The PDK used here is ASAP7 with modified .lib files: the timing, capacitance and power values were changed, while the .lef, .gds and wire RC files are unchanged. All results below are for the modified .lib, and differ from what the original PDK gives.

### src/rtl/fifo_wptr_full.sv
// fifo_wptr_full: write-side binary/Gray pointer, RAM address and full/level flags for an async FIFO
module fifo_wptr_full #(
  parameter int ADDR_WIDTH   = 4,
  parameter int AFULL_THRESH = 12
) (
  input  logic                  wclk,
  input  logic                  wrst,
  input  logic                  wr_en,
  input  logic [ADDR_WIDTH:0]   rptr_gray_sync,
  output logic [ADDR_WIDTH-1:0] waddr,
  output logic [ADDR_WIDTH:0]   wptr_gray,
  output logic                  full,
  output logic                  almost_full,
  output logic [ADDR_WIDTH:0]   level,
  output logic                  wr_ack,
  output logic                  wr_overflow
);
  localparam int PW = ADDR_WIDTH + 1;
  logic [ADDR_WIDTH:0] wbin_q, wbin_d, wgray_q, wgray_d, rbin, level_q, level_d;
  logic full_q, full_d, afull_q, afull_d, ack_q, ovf_q, wr_inc;
  for (genvar i = 0; i <= ADDR_WIDTH; i++) begin : g_rbin
    assign rbin[i] = ^rptr_gray_sync[ADDR_WIDTH:i];
  end
  always_comb begin
    wr_inc  = wr_en & ~full_q;
    wbin_d  = wbin_q + PW'(wr_inc);
    wgray_d = wbin_d ^ (wbin_d >> 1);
    full_d  = wgray_d == {~rptr_gray_sync[ADDR_WIDTH:ADDR_WIDTH-1], rptr_gray_sync[ADDR_WIDTH-2:0]};
    level_d = wbin_d - rbin;
    afull_d = level_d >= PW'(AFULL_THRESH);
  end
  always_ff @(posedge wclk or posedge wrst) begin
    if (wrst) begin
      wbin_q  <= '0;
      wgray_q <= '0;
      level_q <= '0;
      full_q  <= 1'b0;
      afull_q <= 1'b0;
      ack_q   <= 1'b0;
      ovf_q   <= 1'b0;
    end else begin
      wbin_q  <= wbin_d;
      wgray_q <= wgray_d;
      level_q <= level_d;
      full_q  <= full_d;
      afull_q <= afull_d;
      ack_q   <= wr_inc;
      ovf_q   <= wr_en & full_q;
    end
  end
  assign waddr       = wbin_q[ADDR_WIDTH-1:0];
  assign wptr_gray   = wgray_q;
  assign full        = full_q;
  assign almost_full = afull_q;
  assign level       = level_q;
  assign wr_ack      = ack_q;
  assign wr_overflow = ovf_q;
endmodule

### config.mk
export PLATFORM = asap7
export DESIGN_NAME = fifo_wptr_full
export DESIGN_NICKNAME = d
export VERILOG_FILES = /design/src/rtl/fifo_wptr_full.sv
export SDC_FILE = /design/constraint.sdc
export NUM_CORES = 1
export LEC_CHECK = 0
export BUFFER_PORTS_ARGS = -buffer_cell BUFx2_ASAP7_75t_R
export CORE_MARGIN = 1
export CORE_UTILIZATION = 50
export CORNER = TC
export CTS_CLUSTER_DIAMETER = 10
export DETAILED_ROUTE_END_ITERATION = 8
export PLACE_DENSITY = 0.76
export SLEW_MARGIN = 20
export SYNTH_ARGS = -nofsm -noshare
export SYNTH_HDL_FRONTEND = slang
export SYNTH_SLANG_ARGS = --single-unit
export TC_NLDM_LIB_FILES = /design/modified/asap7sc7p5t_AO_RVT_TT_nldm_211120.lib /design/modified/asap7sc7p5t_INVBUF_RVT_TT_nldm_220122.lib /design/modified/asap7sc7p5t_OA_RVT_TT_nldm_211120.lib /design/modified/asap7sc7p5t_SIMPLE_RVT_TT_nldm_211120.lib /design/modified/asap7sc7p5t_SEQ_RVT_TT_nldm_220123.lib
export TNS_END_PERCENT = 100
### constraint.sdc
# times in ps, capacitances in fF
create_clock -name wclk -period 300 [get_ports wclk]
set_clock_uncertainty 5 [all_clocks]
set_input_delay 30 -clock wclk [delete_from_list [all_inputs] [get_ports wclk]]
set_output_delay 30 -clock wclk [all_outputs]
set_load 5 [all_outputs]
### asap7_excerpts/config.mk
# Some lines of asap7/config.mk
# The design's config.mk overrides what is set with ?=.
export DONT_USE_CELLS          = *x1p*_ASAP7* *xp*_ASAP7*
export DONT_USE_CELLS          += SDF* ICG*
export IO_PLACER_H             ?= M4
export IO_PLACER_V             ?= M5
export PLACE_DENSITY ?= 0.60
export MIN_ROUTING_LAYER       ?= M2
export MIN_CLK_ROUTING_LAYER   ?= M4
export MAX_ROUTING_LAYER       ?= M7
### asap7_excerpts/tech.lef
# Some lines of asap7/lef/asap7_tech_1x_201209.lef
LAYER M1
  TYPE ROUTING ;
  DIRECTION VERTICAL ;
  PITCH 0.036 ;
  WIDTH 0.018 ;
END M1
LAYER M2
  TYPE ROUTING ;
  DIRECTION HORIZONTAL ;
  WIDTH 0.018 ;
  PITCH 0.045 0.036 ;
END M2
LAYER M3
  TYPE ROUTING ;
  DIRECTION VERTICAL ;
  PITCH 0.036 ;
  WIDTH 0.018 ;
END M3
LAYER M4
  TYPE ROUTING ;
  DIRECTION HORIZONTAL ;
  PITCH 0.048 ;
  WIDTH 0.024 ;
END M4
LAYER M5
  TYPE ROUTING ;
  DIRECTION VERTICAL ;
  PITCH 0.048 ;
  WIDTH 0.024 ;
END M5
LAYER M6
  TYPE ROUTING ;
  DIRECTION HORIZONTAL ;
  PITCH 0.064 ;
  WIDTH 0.032 ;
END M6
LAYER M7
  TYPE ROUTING ;
  DIRECTION VERTICAL ;
  PITCH 0.064 ;
  WIDTH 0.032 ;
  TYPE ROUTING ;
  DIRECTION VERTICAL ;
END M7
# Some lines of asap7/lef/asap7sc7p5t_28_R_1x_220121a.lef
SITE asap7sc7p5t
  CLASS CORE ;
  SIZE 0.054 BY 0.270 ;
END asap7sc7p5t
### asap7_excerpts/setRC.tcl
# Some lines of asap7/setRC.tcl
# Resistance in kohm and capacitance in fF, per um of wire. Final timing uses extracted values instead.
set_layer_rc -layer M2 -resistance 4.62311E-02 -capacitance 1.84542E-01
set_layer_rc -layer M3 -resistance 3.63251E-02 -capacitance 1.53955E-01
set_layer_rc -layer M4 -resistance 2.03083E-02 -capacitance 1.89434E-01
set_layer_rc -layer M5 -resistance 1.93005E-02 -capacitance 1.71593E-01
set_layer_rc -layer M6 -resistance 1.18619E-02 -capacitance 1.76146E-01
set_layer_rc -layer M7 -resistance 1.25311E-02 -capacitance 1.47030E-01
set_wire_rc -signal -resistance 3.23151E-02 -capacitance 1.73323E-01
set_wire_rc -clock -resistance 5.13971E-02 -capacitance 1.44549E-01
### asap7_excerpts/modified/cells.lib
/* modified .lib (not the original values) */
/* Excerpt of the modified library that the flow read. Cells: for some kinds of gate, the type with
   the most total area after synthesis of run 1. It also covers part of the worst setup path after
   synthesis of run 1. Delay tables are given for some arcs of that path, cut to the rows and
   columns near its slews and loads. Where several tables fit an arc's edges, the slowest sets its
   delay; tables that set no delay on this path are left out. The other tables are samples, cut to
   their first index points. All files have the units and conditions of the first. Other cells,
   attributes and tables are omitted. */
/* /design/modified/asap7sc7p5t_AO_RVT_TT_nldm_211120.lib (modified) */
library (asap7sc7p5t_AO_RVT_TT_nldm_211120) {
  delay_model : table_lookup;
  capacitive_load_unit (1,ff);
  leakage_power_unit : "1pW";
  time_unit : "1ps";
  voltage_unit : "1V";
  input_threshold_pct_fall : 50;
  input_threshold_pct_rise : 50;
  nom_voltage : 0.7;
  output_threshold_pct_fall : 50;
  output_threshold_pct_rise : 50;
  slew_lower_threshold_pct_fall : 10;
  slew_lower_threshold_pct_rise : 10;
  slew_upper_threshold_pct_fall : 90;
  slew_upper_threshold_pct_rise : 90;
  lu_table_template (delay_template_7x7_x1) {
    variable_1 : input_net_transition;
    variable_2 : total_output_net_capacitance;
  }
  cell (AO22x2_ASAP7_75t_R) {
    area : 0.1458;
    pin (Y) {
      direction : output;
      function : "(A1 * A2) + (B1 * B2)";
      timing () {
        related_pin : "B1";
        timing_sense : positive_unate;
        timing_type : combinational;
        when : "(!A1 * A2 * B2)";
        cell_fall (delay_template_7x7_x1) {
          index_1 ("10, 20");
          index_2 ("1.44, 2.88, 5.76");
          values ( \
            "25.4115, 28.6325, 33.938", \
            "28.1225, 31.3566, 36.7007" \
          );
        }
      }
    }
    pin (A1) {
      direction : input;
      capacitance : 0.55101;
    }
    pin (A2) {
      direction : input;
      capacitance : 0.603372;
    }
    pin (B1) {
      direction : input;
      capacitance : 0.589798;
    }
    pin (B2) {
      direction : input;
      capacitance : 0.631682;
    }
  }
  cell (AOI221x1_ASAP7_75t_R) {
    area : 0.20412;
    leakage_power () {
      value : 93.2739;
    }
    pin (Y) {
      direction : output;
      function : "(!A1 * !B1 * !C) + (!A1 * !B2 * !C) + (!A2 * !B1 * !C) + (!A2 * !B2 * !C)";
    }
    pin (A1) {
      direction : input;
      capacitance : 0.952859;
    }
    pin (A2) {
      direction : input;
      capacitance : 0.902299;
    }
    pin (B1) {
      direction : input;
      capacitance : 0.952517;
    }
    pin (B2) {
      direction : input;
      capacitance : 0.908393;
    }
    pin (C) {
      direction : input;
      capacitance : 0.938794;
    }
  }
}
/* /design/modified/asap7sc7p5t_INVBUF_RVT_TT_nldm_220122.lib (modified) */
library (asap7sc7p5t_INVBUF_RVT_TT_nldm_211120) {
  lu_table_template (delay_template_7x7_x1) {
    variable_1 : input_net_transition;
    variable_2 : total_output_net_capacitance;
  }
  power_lut_template (power_template_7x7_x1) {
    variable_1 : input_transition_time;
    variable_2 : total_output_net_capacitance;
  }
  cell (INVx1_ASAP7_75t_R) {
    area : 0.04374;
    leakage_power () {
      value : 55.7631;
    }
    pin (Y) {
      direction : output;
      function : "!A";
      timing () {
        related_pin : "A";
        timing_sense : negative_unate;
        timing_type : combinational;
        cell_rise (delay_template_7x7_x1) {
          index_1 ("5, 10");
          index_2 ("0.72, 1.44, 2.88");
          values ( \
            "4.97315, 7.0857, 11.2144", \
            "6.26354, 8.36345, 12.4653" \
          );
        }
      }
      internal_power () {
        related_pin : "A";
        rise_power (power_template_7x7_x1) {
          index_1 ("5, 10, 20");
          index_2 ("0.72, 1.44, 2.88");
          values ( \
            "0.173854, 0.178403, 0.181476", \
            "0.166219, 0.17051, 0.171825", \
            "0.163542, 0.166255, 0.171647" \
          );
        }
      }
    }
    pin (A) {
      direction : input;
      capacitance : 0.743914;
    }
  }
}
/* /design/modified/asap7sc7p5t_OA_RVT_TT_nldm_211120.lib (modified) */
library (asap7sc7p5t_OA_RVT_TT_nldm_211120) {
  lu_table_template (delay_template_7x7_x1) {
    variable_1 : input_net_transition;
    variable_2 : total_output_net_capacitance;
  }
  cell (OA21x2_ASAP7_75t_R) {
    area : 0.10206;
    pin (Y) {
      direction : output;
      function : "(A1 * B) + (A2 * B)";
      timing () {
        related_pin : "B";
        timing_sense : positive_unate;
        timing_type : combinational;
        when : "(A1 * !A2)";
        cell_fall (delay_template_7x7_x1) {
          index_1 ("10, 20, 40");
          index_2 ("1.44, 2.88");
          values ( \
            "17.2133, 19.9594", \
            "20.5229, 23.269", \
            "26.1229, 28.9735" \
          );
        }
      }
    }
    pin (A1) {
      direction : input;
      capacitance : 0.488122;
    }
    pin (A2) {
      direction : input;
      capacitance : 0.514704;
    }
    pin (B) {
      direction : input;
      capacitance : 0.503936;
    }
  }
  cell (OA31x2_ASAP7_75t_R) {
    area : 0.2187;
    leakage_power () {
      value : 170.099;
    }
    pin (Y) {
      direction : output;
      function : "(A1 * B1) + (A2 * B1) + (A3 * B1)";
    }
    pin (A1) {
      direction : input;
      capacitance : 0.775945;
    }
    pin (A2) {
      direction : input;
      capacitance : 0.779959;
    }
    pin (A3) {
      direction : input;
      capacitance : 0.936003;
    }
    pin (B1) {
      direction : input;
      capacitance : 0.441584;
    }
  }
}
/* /design/modified/asap7sc7p5t_SIMPLE_RVT_TT_nldm_211120.lib (modified) */
library (asap7sc7p5t_SIMPLE_RVT_TT_nldm_211120) {
  lu_table_template (delay_template_7x7_x1) {
    variable_1 : input_net_transition;
    variable_2 : total_output_net_capacitance;
  }
  power_lut_template (power_template_7x7_x1) {
    variable_1 : input_transition_time;
    variable_2 : total_output_net_capacitance;
  }
  cell (AND2x2_ASAP7_75t_R) {
    area : 0.08748;
    leakage_power () {
      value : 139.301;
    }
    pin (Y) {
      direction : output;
      function : "(A * B)";
      timing () {
        related_pin : "A";
        timing_sense : positive_unate;
        timing_type : combinational;
        cell_rise (delay_template_7x7_x1) {
          index_1 ("5, 10");
          index_2 ("1.44, 2.88");
          values ( \
            "10.007, 11.8523", \
            "10.6308, 12.4705" \
          );
        }
      }
    }
    pin (A) {
      direction : input;
      capacitance : 0.45916;
    }
    pin (B) {
      direction : input;
      capacitance : 0.500006;
    }
  }
  cell (FAx1_ASAP7_75t_R) {
    area : 0.20412;
    leakage_power () {
      value : 167.629;
    }
    pin (CON) {
      direction : output;
      function : "(!A * !B) + (!A * !CI) + (!B * !CI)";
      timing () {
        related_pin : "CI";
        timing_sense : negative_unate;
        timing_type : combinational;
        when : "(A * !B)";
        cell_fall (delay_template_7x7_x1) {
          index_1 ("5, 10");
          index_2 ("0.72, 1.44");
          values ( \
            "7.90518, 10.2988", \
            "8.83736, 11.238" \
          );
        }
      }
    }
    pin (SN) {
      direction : output;
      function : "(A * B * !CI) + (A * !B * CI) + (!A * B * CI) + (!A * !B * !CI)";
    }
    pin (A) {
      direction : input;
      capacitance : 2.17408;
    }
    pin (B) {
      direction : input;
      capacitance : 2.37608;
    }
    pin (CI) {
      direction : input;
      capacitance : 1.77841;
    }
  }
  cell (NAND2x1_ASAP7_75t_R) {
    area : 0.08748;
    leakage_power () {
      value : 66.6019;
    }
    pin (Y) {
      direction : output;
      function : "(!A) + (!B)";
      timing () {
        related_pin : "A";
        timing_sense : negative_unate;
        timing_type : combinational;
        cell_rise (delay_template_7x7_x1) {
          index_1 ("5, 10, 20");
          index_2 ("0.72, 1.44");
          values ( \
            "5.81118, 7.47113", \
            "6.7718, 8.48624", \
            "8.82039, 10.5025" \
          );
        }
      }
    }
    pin (A) {
      direction : input;
      capacitance : 1.19812;
    }
    pin (B) {
      direction : input;
      capacitance : 1.1983;
    }
  }
  cell (NOR2x2_ASAP7_75t_R) {
    area : 0.1458;
    leakage_power () {
      value : 113.247;
    }
    pin (Y) {
      direction : output;
      function : "(!A * !B)";
      timing () {
        related_pin : "A";
        timing_sense : negative_unate;
        timing_type : combinational;
        cell_rise (delay_template_7x7_x1) {
          index_1 ("5, 10, 20");
          index_2 ("1.44, 2.88");
          values ( \
            "8.48226, 11.0838", \
            "9.83871, 12.4571", \
            "11.9784, 14.9029" \
          );
        }
      }
    }
    pin (A) {
      direction : input;
      capacitance : 2.29764;
    }
    pin (B) {
      direction : input;
      capacitance : 2.44049;
    }
  }
  cell (OR3x1_ASAP7_75t_R) {
    area : 0.08748;
    leakage_power () {
      value : 67.1748;
    }
    pin (Y) {
      direction : output;
      function : "(A) + (B) + (C)";
      timing () {
        related_pin : "C";
        timing_sense : positive_unate;
        timing_type : combinational;
        cell_fall (delay_template_7x7_x1) {
          index_1 ("10, 20");
          index_2 ("0.72, 1.44");
          values ( \
            "22.6777, 25.4832", \
            "24.3068, 27.1084" \
          );
        }
      }
    }
    pin (A) {
      direction : input;
      capacitance : 0.591509;
    }
    pin (B) {
      direction : input;
      capacitance : 0.553062;
    }
    pin (C) {
      direction : input;
      capacitance : 0.553348;
    }
  }
  cell (TIEHIx1_ASAP7_75t_R) {
    area : 0.04374;
    leakage_power () {
      value : 0.903138;
    }
    pin (H) {
      direction : output;
      function : "1";
    }
  }
  cell (XNOR2x2_ASAP7_75t_R) {
    area : 0.16038;
    leakage_power () {
      value : 198.691;
    }
    pin (Y) {
      direction : output;
      function : "(A * B) + (!A * !B)";
      timing () {
        related_pin : "B";
        timing_sense : negative_unate;
        timing_type : combinational;
        when : "!A";
        cell_fall (delay_template_7x7_x1) {
          index_1 ("10, 20");
          index_2 ("1.44, 2.88, 5.76");
          values ( \
            "18.5188, 20.4015, 23.4937", \
            "19.8839, 21.7792, 24.8673" \
          );
        }
      }
      internal_power () {
        related_pin : "B";
        when : "!A";
        rise_power (power_template_7x7_x1) {
          index_1 ("5, 10, 20");
          index_2 ("1.44, 2.88");
          values ( \
            "0.543557, 0.552257", \
            "0.539163, 0.547502", \
            "0.532691, 0.541031" \
          );
        }
      }
    }
    pin (A) {
      direction : input;
      capacitance : 1.01156;
    }
    pin (B) {
      direction : input;
      capacitance : 0.977962;
    }
  }
  cell (XOR2x2_ASAP7_75t_R) {
    area : 0.16038;
    pin (Y) {
      direction : output;
      function : "(A * !B) + (!A * B)";
      timing () {
        related_pin : "B";
        timing_sense : negative_unate;
        timing_type : combinational;
        when : "A";
        cell_rise (delay_template_7x7_x1) {
          index_1 ("5, 10, 20");
          index_2 ("2.88, 5.76");
          values ( \
            "18.8889, 22.2768", \
            "19.7941, 23.1688", \
            "21.5953, 24.9801" \
          );
        }
      }
    }
    pin (A) {
      direction : input;
      capacitance : 0.95767;
    }
    pin (B) {
      direction : input;
      capacitance : 1.01091;
    }
  }
}
/* /design/modified/asap7sc7p5t_SEQ_RVT_TT_nldm_220123.lib (modified) */
library (asap7sc7p5t_SEQ_RVT_TT_nldm_220123) {
  lu_table_template (delay_template_7x7) {
    variable_1 : input_net_transition;
    variable_2 : total_output_net_capacitance;
  }
  power_lut_template (passive_power_template_7x1) {
    variable_1 : input_transition_time;
  }
  cell (DFFASRHQNx1_ASAP7_75t_R) {
    area : 0.37908;
    leakage_power () {
      value : 236.615;
    }
    pin (QN) {
      direction : output;
      function : "IQN";
      timing () {
        related_pin : "CLK";
        timing_sense : non_unate;
        timing_type : rising_edge;
        cell_rise (delay_template_7x7) {
          index_1 ("5, 10, 20");
          index_2 ("0.72, 1.44");
          values ( \
            "29.7459, 32.7541", \
            "30.7462, 33.7534", \
            "32.6923, 35.7096" \
          );
        }
      }
    }
    pin (CLK) {
      direction : input;
      capacitance : 0.439754;
      internal_power () {
        when : "(!D * !RESETN * !SETN * !QN)";
        rise_power (passive_power_template_7x1) {
          index_1 ("5, 10, 20");
          values ( \
            "0.301726, 0.298442, 0.292928" \
          );
        }
      }
    }
    pin (D) {
      direction : input;
      capacitance : 0.533595;
    }
    pin (RESETN) {
      direction : input;
      capacitance : 0.7028;
    }
    pin (SETN) {
      direction : input;
      capacitance : 1.02548;
    }
    ff (IQN,IQNN) {
      clear : "!SETN";
      clocked_on : "CLK";
      next_state : "!D";
      preset : "!RESETN";
    }
  }
}
Results with the modified .lib:
======== Word-level counts from Yosys, hierarchy flattened ========
Cells that the tools add are included.
storage, ports and cells
  register bits after elaboration ......... 19
  output and inout port bits .............. 18
operators by class
  add/sub/neg operators ................... 2
  magnitude comparators ................... 1
  equality and inequality tests ........... 1
  bitwise operators ....................... 5
  reduce and logical (&&, ||, !) cells .... 4
operators by type and width
  cell                count
  $add 5x1->5         1
  $eq 5x5->1          1
  $ge 5x4->1 const B  1
  $reduce_xor 5->1    1
  $sub 5x5->5         1
  $xor 5x4->5         1
  $reduce_xor 4->1    1
  $reduce_xor 3->1    1
  $and 1x1->1         2
  $not 2->2           1
  $reduce_xor 2->1    1
  $not 1->1           1

======== Depth between registers and ports, before layout ========
Gate-level depths: netlist of run 1.
  depth after elaboration ................. 5
  gate-level depth with buffers ........... 12
  gate-level depth less buffers ........... 12

======== Least setup slack after synthesis of run 1 ========
Ideal clock, no wire load.
  path type ............................... input -> register
  start ................................... input rptr_gray_sync[4]
  end ..................................... register afull_q, in the netlist almost_full
  library setup time ...................... 4.8 ps
  arrival ................................. 226.7 ps
  required time ........................... 290.2 ps
  slack ................................... 63.5 ps
  stages .................................. 11
  buffers on the path ..................... 0
  cells stage by stage .................... XOR2x2 -> XNOR2x2 -> XOR2x2 -> XNOR2x2 -> INVx1 -> OR2x2 -> FAx1 -> OA21x2 -> AO21x1 -> OR3x1 -> AO22x2
between the ends
  word-level cells in the longest chain between the ends .. 3
  elaborated cells between the ends (all ways) .. 6
ends and longest elaborated chain
  what                                            line  text
  start: declaration                              9     input logic [ADDR_WIDTH:0] rptr_gray_sync,
  $reduce_xor 5->1, or another cell as far along  22    assign rbin[i] = ^rptr_gray_sync[ADDR_WIDTH:i];
  $sub 5x5->5 (*)                                 29    level_d = wbin_d - rbin;
  $ge 5x4->1 (*)                                  30    afull_d = level_d >= PW'(AFULL_THRESH);
  via afull_d                                     20    logic full_q, full_d, afull_q, afull_d, ack_q, ovf_q, wr_inc;
  end signal: assignment                          46    afull_q <= afull_d;
  end: declaration                                20
Mark *: on every way through the listed nets, which the timed path passes. The rest lies on a longest branch.

======== Worst setup path in the final report of run 1 ========
  start ................................... input rptr_gray_sync[3]
  end ..................................... register afull_q, in the netlist almost_full
Same word-level chain as after synthesis.

======== Cells and area after synthesis of run 1, for the excerpt's cell types ========
cells by type
  cell                          count  area (um^2)
  DFFASRHQNx1                   18     6.823
  XNOR2x2                       13     2.085
  INVx1                         23     1.006
  XOR2x2                        5      0.802
  OA31x2                        2      0.437
  FAx1                          2      0.408
  AND2x2                        4      0.350
  NOR2x2                        2      0.292
  OR3x1                         3      0.262
  AOI221x1                      1      0.204
  OA21x2                        2      0.204
  AO22x2                        1      0.146
  NAND2x1                       1      0.087
  TIEHIx1                       1      0.044
  types not in the excerpt (8)  11     1.021
  total                         89     14.172

======== Worst setup path after synthesis of run 1, arc by arc ========
Ideal clock, no wire load.
start of the path
  path type ............................... input -> register
  arrival at the input port ............... 30.0 ps
arc by arc
  cell     pins     edges       input transition (ps)  fanout  load capacitance (fF)  arc delay (ps)  arrival at the output (ps)
  XOR2x2   B->Y     fall->rise  0.0                    5       4.21                   19.6            49.6
  XNOR2x2  B->Y     rise->fall  12.7                   2       3.38                   21.3            70.9
  XOR2x2   B->Y     fall->rise  9.6                    2       3.35                   20.3            91.1
  XNOR2x2  B->Y     rise->fall  10.8                   2       1.75                   19.0            110.2
  INVx1    A->Y     fall->rise  6.8                    1       0.52                   4.8             115.0
  OR2x2    B->Y     rise->rise  5.4                    1       1.78                   14.7            129.7
  FAx1     CI->CON  rise->fall  9.8                    2       1.24                   10.5            140.2
  OA21x2   B->Y     fall->fall  16.2                   1       0.62                   17.7            157.9
  AO21x1   A2->Y    fall->fall  7.9                    2       1.39                   20.7            178.6
  OR3x1    C->Y     fall->fall  13.1                   2       1.03                   24.4            203.0
  AO22x2   B1->Y    fall->fall  11.2                   1       0.53                   23.7            226.7
at the end point
  arrival ................................. 226.7 ps
  required time ........................... 290.2 ps
  slack ................................... 63.5 ps

Results with the modified .lib:
==> results of run 1 <==
layer usage:
layer | wire length (microns) | up-vias | GRT usage
M2 | 67 | 465 | 0.0923
M5 | 17 | 0 | 0.0337
M3 | 114 | 40 | 0.120
M4 | 17 | 18 | 0.0201
M1 | - | 334 | -
M6 | 0 | 0 | 0
M7 | 0 | - | 0
placed cells by master, fill, tap and decap left out, drive strengths merged, types with 2 or more instances in the layout:
cell type  synthesis  routed
XOR2               5       5
FA                 2       2
NOR2               4       4
AO21               2       2
OR2                2       2
OA21               2       2
BUF                0      29
TIEHI              1      18
OR3                3       3
XNOR2             13      13
DFFASRHQN         18      18
AND2               4       4
OA31               2       2
INV               24      24
cell type report:
type	instances	area [sq um]	area share
Clock buffer	4	0.394	0.0216
Multi-Input combinational cell	46	6.24	0.342
Inverter	24	1.06	0.0584
Tap cell	38	1.11	0.0608
Timing Repair Buffer	25	1.82	0.0999
Tie cell	18	0.787	0.0432
Sequential cell	18	6.82	0.374
state kept, by name, summed over array words and instances (netlist names):
name and flops:
full 1, wr_overflow 1, almost_full 1, wbin_q 5, wr_ack 1, level 5, wptr_gray 4
power groups by stage:
| stage | Combinational (uW) | Clock (uW) | Sequential [uW] |
|---|---|---|---|
| 2_1_floorplan | 290 | 0 | 162 |
| 3_3_place_gp | 341 | 0 | 163 |
| 3_5_place_dp | 346 | 0 | 165 |
| 4_1_cts | 346 | 41.6 | 162 |
| 5_1_grt | 356 | 43.7 | 164 |
| 6_report | 344 | 41.2 | 162 |
worst max-delay path by stage:
stage	depth (start not counted)	start	to
floorplan	11	rptr_gray_sync[4]	almost_full
global placement	12	rptr_gray_sync[4]	almost_full
detailed placement	12	rptr_gray_sync[4]	almost_full
CTS	13	rptr_gray_sync[4]	almost_full
global route	13	rptr_gray_sync[4]	almost_full
finish	12	rptr_gray_sync[3]	almost_full
through the flow:
| step | cells | power, uW | area [sq um] |
|---|---|---|---|
| 2_1_floorplan | 106 | 452 | 14.9 |
| 3_3_place_gp | 169 | 504 | 17.8 |
| 3_5_place_dp | 169 | 510 | 17.8 |
| 4_1_cts | 173 | 550 | 18.2 |
| 5_1_grt | 173 | 563 | 18.2 |
| 6_report | 173 | 547 | 18.2 |
critical path, stage by stage:
cell	delay (ps)
BUFx2	12
XOR2x2	21
XNOR2x2	22
XOR2x2	21
XNOR2x2	19
INVx1	5
OR2x2	15
FAx1	11
OA21x2	19
AO21x1	22
OR3x1	25
AO22x2	24
kinds of logic after synthesis:
family	Yosys count	share of synthesized area
AO/OA/AOI/OAI	9	0.0905
XOR/XNOR	18	0.204
adder cells (fa/ha/maj)	2	0.0288
buffers and inverters	24	0.0751
flip-flops	18	0.481
other	1	0.00309
AND/OR/NAND/NOR	17	0.117
==> flow_results.xml, run 1 <==
<?xml version="1.0" encoding="UTF-8"?>
<metrics>
  <group name="run_status">
    <metric name="status" unit="">finished, final reports clean</metric>
  </group>
  <group name="setup_path">
    <metric name="ff2ff_path_depth" unit="">10</metric>
    <metric name="rrSetupSlack" unit="ps">83</metric>
    <metric name="worst-endpoint-arrival" unit="ps">248</metric>
    <metric name="critical_path_class" unit="">input pin to flop</metric>
    <metric name="r2r_start" unit="">full</metric>
    <metric name="worstPathMaxFanout" unit="">5</metric>
    <metric name="regToRegEndpoint" unit="">almost_full</metric>
    <metric name="worst_ep_required_time" unit="ps">319</metric>
    <metric name="timing.critical_path.from_type" unit="">input pin</metric>
    <metric name="end_kind" unit="">flop</metric>
  </group>
  <group name="clock_tree">
    <metric name="clock_path_buffers" unit="">2</metric>
    <metric name="clock_network_latency_to_the_later_pin_of_the_worst_skew_pair" unit="ps">29</metric>
    <metric name="postCtsResizedCells" unit="">0</metric>
    <metric name="cts_post_setup_buffers_inserted" unit="">0</metric>
    <metric name="cts_inserted_buffers" unit="">3</metric>
    <metric name="clkSlewWorstSetupHoldPaths" unit="ps">19</metric>
    <metric name="cts_hold_buf" unit="">0</metric>
    <metric name="cts_sinks" unit="">18</metric>
    <metric name="root_buffer" unit="">BUFx2</metric>
    <metric name="deepest_level_of_the_cts_h_tree" unit="">1</metric>
    <metric name="clock_tree_from_tritoncts" unit="">built</metric>
  </group>
  <group name="routing">
    <metric name="post-route-drc-count" unit="">0</metric>
    <metric name="antenna_left" unit="">0</metric>
    <metric name="vias_per_cell" unit="">4.95</metric>
    <metric name="drc_marker_count_from_the_first_detailed_route_iteration" unit="">7</metric>
    <metric name="routed_length_per_instance" unit="microns">1.25</metric>
    <metric name="finalWirelength" unit="microns">217</metric>
    <metric name="first_pass_iters" unit="">2</metric>
    <metric name="num_vias" unit="">857</metric>
  </group>
  <group name="synthesis">
    <metric name="yosysWarnings" unit="">1</metric>
    <metric name="netlist.top_cell.by_area" unit="">DFFASRHQNx1</metric>
    <metric name="synth.top_cells.by_area" unit="">DFFASRHQNx1 (48%), XNOR2x2 (15%), INVx1 (7.1%), XOR2x2 (5.7%), OA31x2 (3.1%)</metric>
    <metric name="synth.cell_area" unit="sq um">14.2</metric>
    <metric name="area_share_of_the_largest_cell_type_after_synthesis" unit="">0.481</metric>
    <metric name="ys.flop_type" unit="">DFFASRHQNx1</metric>
    <metric name="syn_avg_cell_area" unit="sq um">0.159</metric>
    <metric name="netlist-cell-type-count" unit="">22</metric>
    <metric name="post_synth_inst_count" unit="">89</metric>
    <metric name="synth.top_cells.by_count" unit="">INVx1 (23), DFFASRHQNx1 (18), XNOR2x2 (13), XOR2x2 (5), AND2x2 (4)</metric>
    <metric name="postSynthRegisterBits" unit="">18</metric>
    <metric name="synth_async_sr_flop_share" unit="">1.00</metric>
    <metric name="synth.yosys.seq_area_share" unit="">0.481</metric>
    <metric name="synth.most_common_cell" unit="">INVx1</metric>
  </group>
  <group name="power_and_ir_drop">
    <metric name="power.leakage" unit="uW">0.00918</metric>
    <metric name="clock_share_of_power" unit="">0.075</metric>
    <metric name="netSwitchingPower" unit="uW">218</metric>
    <metric name="fraction_of_power_spent_switching_nets" unit="">0.399</metric>
    <metric name="power.ir.vdd_worst" unit="uV">12200</metric>
    <metric name="internal_power" unit="uW">329</metric>
    <metric name="p_comb_frac" unit="">0.629</metric>
    <metric name="cellPowerDensity" unit="nW/um^2">30000</metric>
    <metric name="p_seq_frac" unit="">0.296</metric>
  </group>
  <group name="final_layout">
    <metric name="final_util" unit="">0.672</metric>
    <metric name="area_growth" unit="%">28.7</metric>
    <metric name="layout.nets" unit="">146</metric>
    <metric name="drive_gt1_frac" unit="">0.459</metric>
    <metric name="layout.filler_cells" unit="">129</metric>
    <metric name="antenna_cells" unit="">0</metric>
  </group>
  <group name="worst_hold_path">
    <metric name="min_delay_worst_endpoint" unit="">wr_overflow</metric>
    <metric name="min_from" unit="">wr_en</metric>
    <metric name="hold_path_class" unit="">input pin to flop</metric>
    <metric name="hold-path-cell-count" unit="">2</metric>
  </group>
  <group name="grt">
    <metric name="global_route_wire_length_before_repair" unit="microns">353</metric>
    <metric name="overflow" unit="">0</metric>
    <metric name="gr-usage-all-layers" unit="">0.0542</metric>
    <metric name="first_global_vias" unit="">868</metric>
    <metric name="largest_net_degree_at_the_start_of_global_routing" unit="">19</metric>
  </group>
  <group name="floorplan">
    <metric name="die_height" unit="microns">7.32</metric>
    <metric name="die_area" unit="sq um">53.6</metric>
    <metric name="placement_rows" unit="">19</metric>
    <metric name="ios" unit="">26</metric>
    <metric name="initial_utilization" unit="">0.522</metric>
    <metric name="die_width" unit="microns">7.32</metric>
    <metric name="core_area" unit="sq um">27.1</metric>
  </group>
  <group name="timing">
    <metric name="fin_crit_sh" unit="">0.764</metric>
    <metric name="final-max-slew-violation-count" unit="">0</metric>
    <metric name="finalSetupViolations" unit="">0</metric>
    <metric name="grt_setup_unrepaired" unit="">no</metric>
    <metric name="whs" unit="ps">7.18</metric>
    <metric name="final_sum_of_negative_setup_slack" unit="ps">0</metric>
    <metric name="slew_headroom" unit="">0.681</metric>
    <metric name="number_of_hold_violations_in_the_final_report" unit="">0</metric>
    <metric name="worstMarginPinSlew" unit="ps">102</metric>
    <metric name="final.min_clock_period" unit="ps">229</metric>
    <metric name="layout_setup_ws" unit="ps">70.7</metric>
    <metric name="maxClockFrequency" unit="MHz">4360</metric>
  </group>
  <group name="placed_design">
    <metric name="placement.setup.worst_slack" unit="ps">42.6</metric>
    <metric name="dpl.hpwl" unit="microns">192</metric>
    <metric name="placer_congestion_estimate" unit="">0.466</metric>
    <metric name="numPortBuffers" unit="">25</metric>
  </group>
  <group name="run">
    <metric name="max_cap_violations" unit="">0</metric>
  </group>
</metrics>
Power figures use the tool's default switching activity.
==> run 2: changes to the inputs <==
Settings changed: CORE_UTILIZATION 50 to 48.
Clock period 300 ps to 210 ps, I/O delays scaled along.
Results with the modified .lib:
==> run 2 against run 1 <==
Effect of this change: global-route usage down 0.18 points; cell area up 6.2%; the run now ends with negative setup slack unresolved; highest routed layer unchanged; clock power grew 45%; sequential cell count unchanged; worst setup slack got worse by 71 ps.
==> flow_results.xml, run 2 (same netlist as run 1, synthesis figures left out) <==
<?xml version="1.0" encoding="UTF-8"?>
<metrics>
  <group name="run_status">
    <metric name="status" unit="">finished, violations left</metric>
    <metric name="violations" unit="">negative setup slack</metric>
  </group>
  <group name="run">
    <metric name="max_cap_violations" unit="">0</metric>
  </group>
  <group name="grt">
    <metric name="largest_net_degree_at_the_start_of_global_routing" unit="">19</metric>
    <metric name="gr-usage-all-layers" unit="">0.0524</metric>
    <metric name="overflow" unit="">0</metric>
    <metric name="first_global_vias" unit="">891</metric>
    <metric name="global_route_wire_length_before_repair" unit="microns">380</metric>
  </group>
  <group name="power_and_ir_drop">
    <metric name="cellPowerDensity" unit="nW/um^2">41500</metric>
    <metric name="power.leakage" unit="uW">0.0103</metric>
    <metric name="power.ir.vdd_worst" unit="uV">18900</metric>
    <metric name="report.power.total" unit="uW">804</metric>
  </group>
  <group name="placed_design">
    <metric name="placement.setup.worst_slack" unit="ps">-26.1</metric>
    <metric name="numPortBuffers" unit="">25</metric>
    <metric name="placer_congestion_estimate" unit="">0.471</metric>
    <metric name="dpl.hpwl" unit="microns">193</metric>
    <metric name="place_area" unit="sq um">18.8</metric>
  </group>
  <group name="floorplan">
    <metric name="core_area" unit="sq um">27.7</metric>
    <metric name="initial_utilization" unit="">0.512</metric>
    <metric name="die_area" unit="sq um">55.2</metric>
    <metric name="die_width" unit="microns">7.43</metric>
    <metric name="placement_rows" unit="">19</metric>
    <metric name="ios" unit="">26</metric>
    <metric name="die_height" unit="microns">7.43</metric>
  </group>
  <group name="final_layout">
    <metric name="area_growth" unit="%">36.6</metric>
    <metric name="layout.filler_cells" unit="">148</metric>
    <metric name="multi_input_comb_area" unit="sq um">6.24</metric>
    <metric name="final_util" unit="">0.699</metric>
    <metric name="layout.nets" unit="">159</metric>
    <metric name="layout_common_cells" unit="">BUFx2 (29), INVx1 (23), DFFASRHQNx1 (18), TIEHIx1 (18), XNOR2x2 (13)</metric>
    <metric name="drive_gt1_frac" unit="">0.507</metric>
    <metric name="area.sequential" unit="sq um">6.82</metric>
    <metric name="antenna_cells" unit="">0</metric>
    <metric name="final_common_cell" unit="">BUFx2</metric>
    <metric name="final_area" unit="sq um">19.4</metric>
  </group>
  <group name="clock_tree">
    <metric name="clock_tree_from_tritoncts" unit="">built</metric>
    <metric name="clock_network_latency_to_the_later_pin_of_the_worst_skew_pair" unit="ps">28</metric>
    <metric name="cts_sinks" unit="">18</metric>
    <metric name="deepest_level_of_the_cts_h_tree" unit="">1</metric>
    <metric name="clock_path_buffers" unit="">2</metric>
    <metric name="root_buffer" unit="">BUFx2</metric>
    <metric name="clkSlewWorstSetupHoldPaths" unit="ps">20</metric>
    <metric name="cts_inserted_buffers" unit="">3</metric>
    <metric name="postCtsResizedCells" unit="">0</metric>
  </group>
  <group name="routing">
    <metric name="antenna_left" unit="">0</metric>
    <metric name="vias_per_cell" unit="">4.82</metric>
    <metric name="first_pass_iters" unit="">2</metric>
    <metric name="num_vias" unit="">897</metric>
    <metric name="post-route-drc-count" unit="">0</metric>
    <metric name="drc_marker_count_from_the_first_detailed_route_iteration" unit="">18</metric>
    <metric name="routed_length_per_instance" unit="microns">1.20</metric>
    <metric name="finalWirelength" unit="microns">224</metric>
  </group>
  <group name="setup_path">
    <metric name="most_prevalent_standard_cell_on_the_critical_path" unit="">XNOR2x2</metric>
    <metric name="worst-path-buf-inv" unit="">2</metric>
    <metric name="critical_path_class" unit="">flop to flop</metric>
    <metric name="crit_path_max_incr_delay" unit="ps">38</metric>
    <metric name="timing.critical_path.max_delay_family" unit="">XOR/XNOR gates</metric>
    <metric name="worst-endpoint-arrival" unit="ps">224</metric>
    <metric name="worst_ep_required_time" unit="ps">224</metric>
    <metric name="crit_path_top_delay_cell" unit="">DFFASRHQNx1</metric>
    <metric name="r2r_start" unit="">full</metric>
    <metric name="critical_path.cell_chain" unit="">NAND2x1 &gt; INVx2 &gt; XNOR2x2 &gt; OR2x2 &gt; FAx1 &gt; INVx1 &gt; FAx1 &gt; XNOR2x2 &gt; XNOR2x2 &gt; AO22x2</metric>
    <metric name="cp-startpoint" unit="">full</metric>
    <metric name="worstPathMaxFanout" unit="">4</metric>
    <metric name="end_kind" unit="">flop</metric>
    <metric name="timing.critical_path.from_type" unit="">flop</metric>
  </group>
  <group name="timing">
    <metric name="finalSetupViolations" unit="">1</metric>
    <metric name="maxClockFrequency" unit="MHz">4760</metric>
    <metric name="final_sum_of_negative_setup_slack" unit="ps">-0.0174</metric>
    <metric name="slew_headroom" unit="">0.675</metric>
    <metric name="worstMarginPinSlew" unit="ps">104</metric>
    <metric name="final-max-slew-violation-count" unit="">0</metric>
    <metric name="layout_setup_ws" unit="ps">-0.0174</metric>
    <metric name="number_of_hold_violations_in_the_final_report" unit="">0</metric>
    <metric name="grt_setup_unrepaired" unit="">yes</metric>
    <metric name="fin_crit_sh" unit="">1.00</metric>
    <metric name="final.min_clock_period" unit="ps">210</metric>
  </group>
  <group name="worst_hold_path">
    <metric name="min_from" unit="">wr_en</metric>
    <metric name="hold_path_class" unit="">input pin to flop</metric>
  </group>
</metrics>
-- run 2: cell types whose count changed in the layout (fill, tap and decap cells not counted) --
cell   change
BUFx2      +1
BUFx3     +12
-- run 2: power breakdown --
group / switching (uW) / internal, uW
Clock: 30.7 / 28.9
Sequential: 27.3 / 200
Combinational: 258 / 259
Total: 316 / 488
-- run 2: area by class of cell --
cell class	instances	area share
Sequential cell	18	0.352
Multi-Input combinational cell	46	0.322
Timing Repair Buffer	38	0.152
Tap cell	38	0.0572
Inverter	24	0.0550
Tie cell	18	0.0407
Clock buffer	4	0.0203
-- run 2: final timing paths --
check | to | slack [ps] | depth (start not counted)
max | almost_full | -0.02 | 10
min | wr_overflow | 10 | 3
max reg2reg | almost_full | -0.02 | 10
min reg2reg | wr_overflow | 37 | 2
max in group asynchronous | wptr_gray[0] | 165 | 2
min in group asynchronous | level[2] | 16 | 2
-- run 2: repair_timing --
item,CTS,global route
endpoints found under the hold margin,1,0
pin swaps,2,0
hold buffers,1,0
endpoints found under the setup margin,1,1
setup buffers,1,0
-- run 2: metrics by stage --
step	std cells	hold slack, ps
5_1_grt	186	9.05
6_report	186	9.84
2_1_floorplan	106	18.0
3_5_place_dp	180	30.0
4_1_cts	186	8.97
3_3_place_gp	180	29.6
-- run 2: per-layer routing --
metal | track usage | wire, microns | vias up
M6 | 0 | 0 | 0
M4 | 0.0217 | 16 | 17
M5 | 0.0222 | 13 | 0
M3 | 0.119 | 120 | 40
M2 | 0.0909 | 74 | 480
M7 | 0 | 0 | -
M1 | - | - | 360
-- run 2: worst reg2reg max path, stage by stage (launching register included) --
cell	delay [ps]
DFFASRHQNx1	38
NAND2x1	9
INVx2	10
XNOR2x2	21
OR2x2	20
FAx1	15
INVx1	15
FAx1	15
XNOR2x2	20
XNOR2x2	15
AO22x2	19
==> run 3: changes to the inputs <==
Settings changed: REMOVE_ABC_BUFFERS set to 1.
Results with the modified .lib:
==> run 3 against run 2 <==
Effect of this change: the run now ends clean; cell area is 2.0% higher; final cell count is 2.2% higher; sequential cell count stayed put; critical endpoint unchanged.
==> flow_results.xml, run 3 (same netlist as run 1, synthesis figures left out) <==
<?xml version="1.0" encoding="UTF-8"?>
<metrics>
  <group name="routing">
    <metric name="first_pass_iters" unit="">2</metric>
    <metric name="routed_length_per_instance" unit="microns">1.22</metric>
    <metric name="antenna_left" unit="">0</metric>
    <metric name="num_vias" unit="">911</metric>
    <metric name="drc_marker_count_from_the_first_detailed_route_iteration" unit="">8</metric>
    <metric name="vias_per_cell" unit="">4.79</metric>
    <metric name="finalWirelength" unit="microns">232</metric>
    <metric name="post-route-drc-count" unit="">0</metric>
  </group>
  <group name="timing">
    <metric name="fin_crit_sh" unit="">0.996</metric>
    <metric name="final_sum_of_negative_setup_slack" unit="ps">0</metric>
    <metric name="slew_headroom" unit="">0.677</metric>
    <metric name="final.min_clock_period" unit="ps">209</metric>
    <metric name="grt_setup_unrepaired" unit="">yes</metric>
    <metric name="maxClockFrequency" unit="MHz">4780</metric>
    <metric name="final-max-slew-violation-count" unit="">0</metric>
    <metric name="number_of_hold_violations_in_the_final_report" unit="">0</metric>
    <metric name="finalSetupViolations" unit="">0</metric>
    <metric name="worstMarginPinSlew" unit="ps">103</metric>
  </group>
  <group name="floorplan">
    <metric name="die_area" unit="sq um">55.2</metric>
    <metric name="initial_utilization" unit="">0.512</metric>
    <metric name="die_height" unit="microns">7.43</metric>
    <metric name="ios" unit="">26</metric>
    <metric name="placement_rows" unit="">19</metric>
    <metric name="die_width" unit="microns">7.43</metric>
    <metric name="core_area" unit="sq um">27.7</metric>
  </group>
  <group name="clock_tree">
    <metric name="clock_network_latency_to_the_later_pin_of_the_worst_skew_pair" unit="ps">28</metric>
    <metric name="clock_path_buffers" unit="">2</metric>
    <metric name="root_buffer" unit="">BUFx2</metric>
    <metric name="cts_inserted_buffers" unit="">3</metric>
    <metric name="deepest_level_of_the_cts_h_tree" unit="">1</metric>
    <metric name="cts_sinks" unit="">18</metric>
    <metric name="clock_tree_from_tritoncts" unit="">built</metric>
    <metric name="clkSlewWorstSetupHoldPaths" unit="ps">19</metric>
  </group>
  <group name="final_layout">
    <metric name="final_area" unit="sq um">19.7</metric>
    <metric name="layout.nets" unit="">163</metric>
    <metric name="area_growth" unit="%">39.3</metric>
    <metric name="finish.cell_count_without_fillers" unit="">190</metric>
    <metric name="layout.filler_cells" unit="">144</metric>
    <metric name="layout_common_cells" unit="">BUFx2 (27), INVx1 (23), DFFASRHQNx1 (18), TIEHIx1 (18), BUFx3 (18)</metric>
    <metric name="final_common_cell" unit="">BUFx2</metric>
    <metric name="drive_gt1_frac" unit="">0.520</metric>
    <metric name="antenna_cells" unit="">0</metric>
  </group>
  <group name="setup_path">
    <metric name="critical_path.cell_chain" unit="">NAND2x1 &gt; INVx2 &gt; AO21x1 &gt; AND2x2 &gt; FAx1 &gt; INVx1 &gt; FAx1 &gt; XNOR2x2 &gt; XNOR2x2 &gt; AO22x2</metric>
    <metric name="crit_path_max_incr_delay" unit="ps">38</metric>
    <metric name="timing.critical_path.max_delay_family" unit="">compound AO/OA/AOI/OAI gates</metric>
    <metric name="crit_path_top_delay_cell" unit="">DFFASRHQNx1</metric>
    <metric name="worst_ep_required_time" unit="ps">223</metric>
    <metric name="worstPathMaxFanout" unit="">4</metric>
    <metric name="timing.critical_path.from_type" unit="">flop</metric>
    <metric name="critical_path_class" unit="">flop to flop</metric>
    <metric name="worst-endpoint-arrival" unit="ps">223</metric>
    <metric name="end_kind" unit="">flop</metric>
    <metric name="worst-path-buf-inv" unit="">2</metric>
  </group>
  <group name="power_and_ir_drop">
    <metric name="power.leakage" unit="uW">0.0108</metric>
    <metric name="power.ir.vdd_worst" unit="uV">17400</metric>
    <metric name="cellPowerDensity" unit="nW/um^2">41600</metric>
    <metric name="report.power.total" unit="uW">821</metric>
  </group>
  <group name="placed_design">
    <metric name="dpl.hpwl" unit="microns">195</metric>
    <metric name="placer_congestion_estimate" unit="">0.472</metric>
    <metric name="place_area" unit="sq um">18.7</metric>
    <metric name="dp_cells" unit="">179</metric>
    <metric name="numPortBuffers" unit="">25</metric>
  </group>
  <group name="run_status">
    <metric name="status" unit="">finished, final reports clean</metric>
  </group>
  <group name="worst_hold_path">
    <metric name="hold_path_class" unit="">input pin to flop</metric>
  </group>
  <group name="grt">
    <metric name="global_route_wire_length_before_repair" unit="microns">404</metric>
    <metric name="overflow" unit="">0</metric>
    <metric name="gr-usage-all-layers" unit="">0.0561</metric>
    <metric name="first_global_vias" unit="">962</metric>
    <metric name="largest_net_degree_at_the_start_of_global_routing" unit="">19</metric>
  </group>
  <group name="run">
    <metric name="max_cap_violations" unit="">0</metric>
  </group>
</metrics>
[run 3: cell types whose count changed in the layout (fill, tap and decap cells not counted)]
cell   previous run  this run
BUFx3            12        18
BUFx2            29        27
[run 3: where the power goes]
part	switching [uW]	total [uW]	internal, uW	leakage, uW
Clock	30.5	59.4	28.9	0.000390
Sequential	25.9	226	200	0.00262
Combinational	264	536	271	0.00776
[run 3: final cells by class]
type / count / area, sq um / area share
inverter: 24 / 1.06 / 0.0539
clock buffer: 4 / 0.394 / 0.0199
tie: 18 / 0.787 / 0.0399
tap: 38 / 1.11 / 0.0561
timing repair buffer: 42 / 3.32 / 0.168
multi-input combinational: 46 / 6.24 / 0.316
sequential: 18 / 6.82 / 0.346
[run 3: metal layers]
metal  vias to the layer above  global-route usage  routed length, microns
M1                         369                   -                       -
M7                           -                   0                       0
M6                           0                   0                       0
M3                          49               0.125                     126
M5                           0              0.0229                      10
M2                         475               0.102                      76
M4                          18              0.0225                      18
[run 3: through the flow]
stage / setup slack [ps] / hold slack [ps] / utilization
global route: -3.74 / 7.09 / 0.713
CTS: -1.38 / 8.77 / 0.706
global placement: -25.6 / 29.6 / 0.676
detailed placement: -29.4 / 30.0 / 0.676
finish: 0.754 / 8.83 / 0.713
floorplan: -17.5 / 18.0 / -
[run 3: worst min-delay path, stage by stage]
cell and delay (ps):
BUFx2 10, BUFx2 11, AND2x2 9
[run 3: final timing paths]
kind / start / end / slack (ps) / cells after the start
setup / recovery: full / almost_full / 0.8 / 10
hold / removal: wr_en / wr_overflow / 9 / 3
setup reg to reg: full / almost_full / 0.8 / 10
hold reg to reg: full / wr_overflow / 37 / 2
max in group asynchronous: wrst / wbin_q[1] / 166 / 2
min in group asynchronous: wrst / level[3] / 16 / 2
[run 3: repair_timing]
| item | in CTS | in global routing |
|---|---|---|
| setup buffers | 4 | 2 |
| endpoints found under the hold margin | 1 | 0 |
| hold buffers | 1 | 0 |
| setup endpoints to repair | 1 | 1 |
| gates resized for setup | 2 | 0 |
| pin swaps | 11 | 4 |
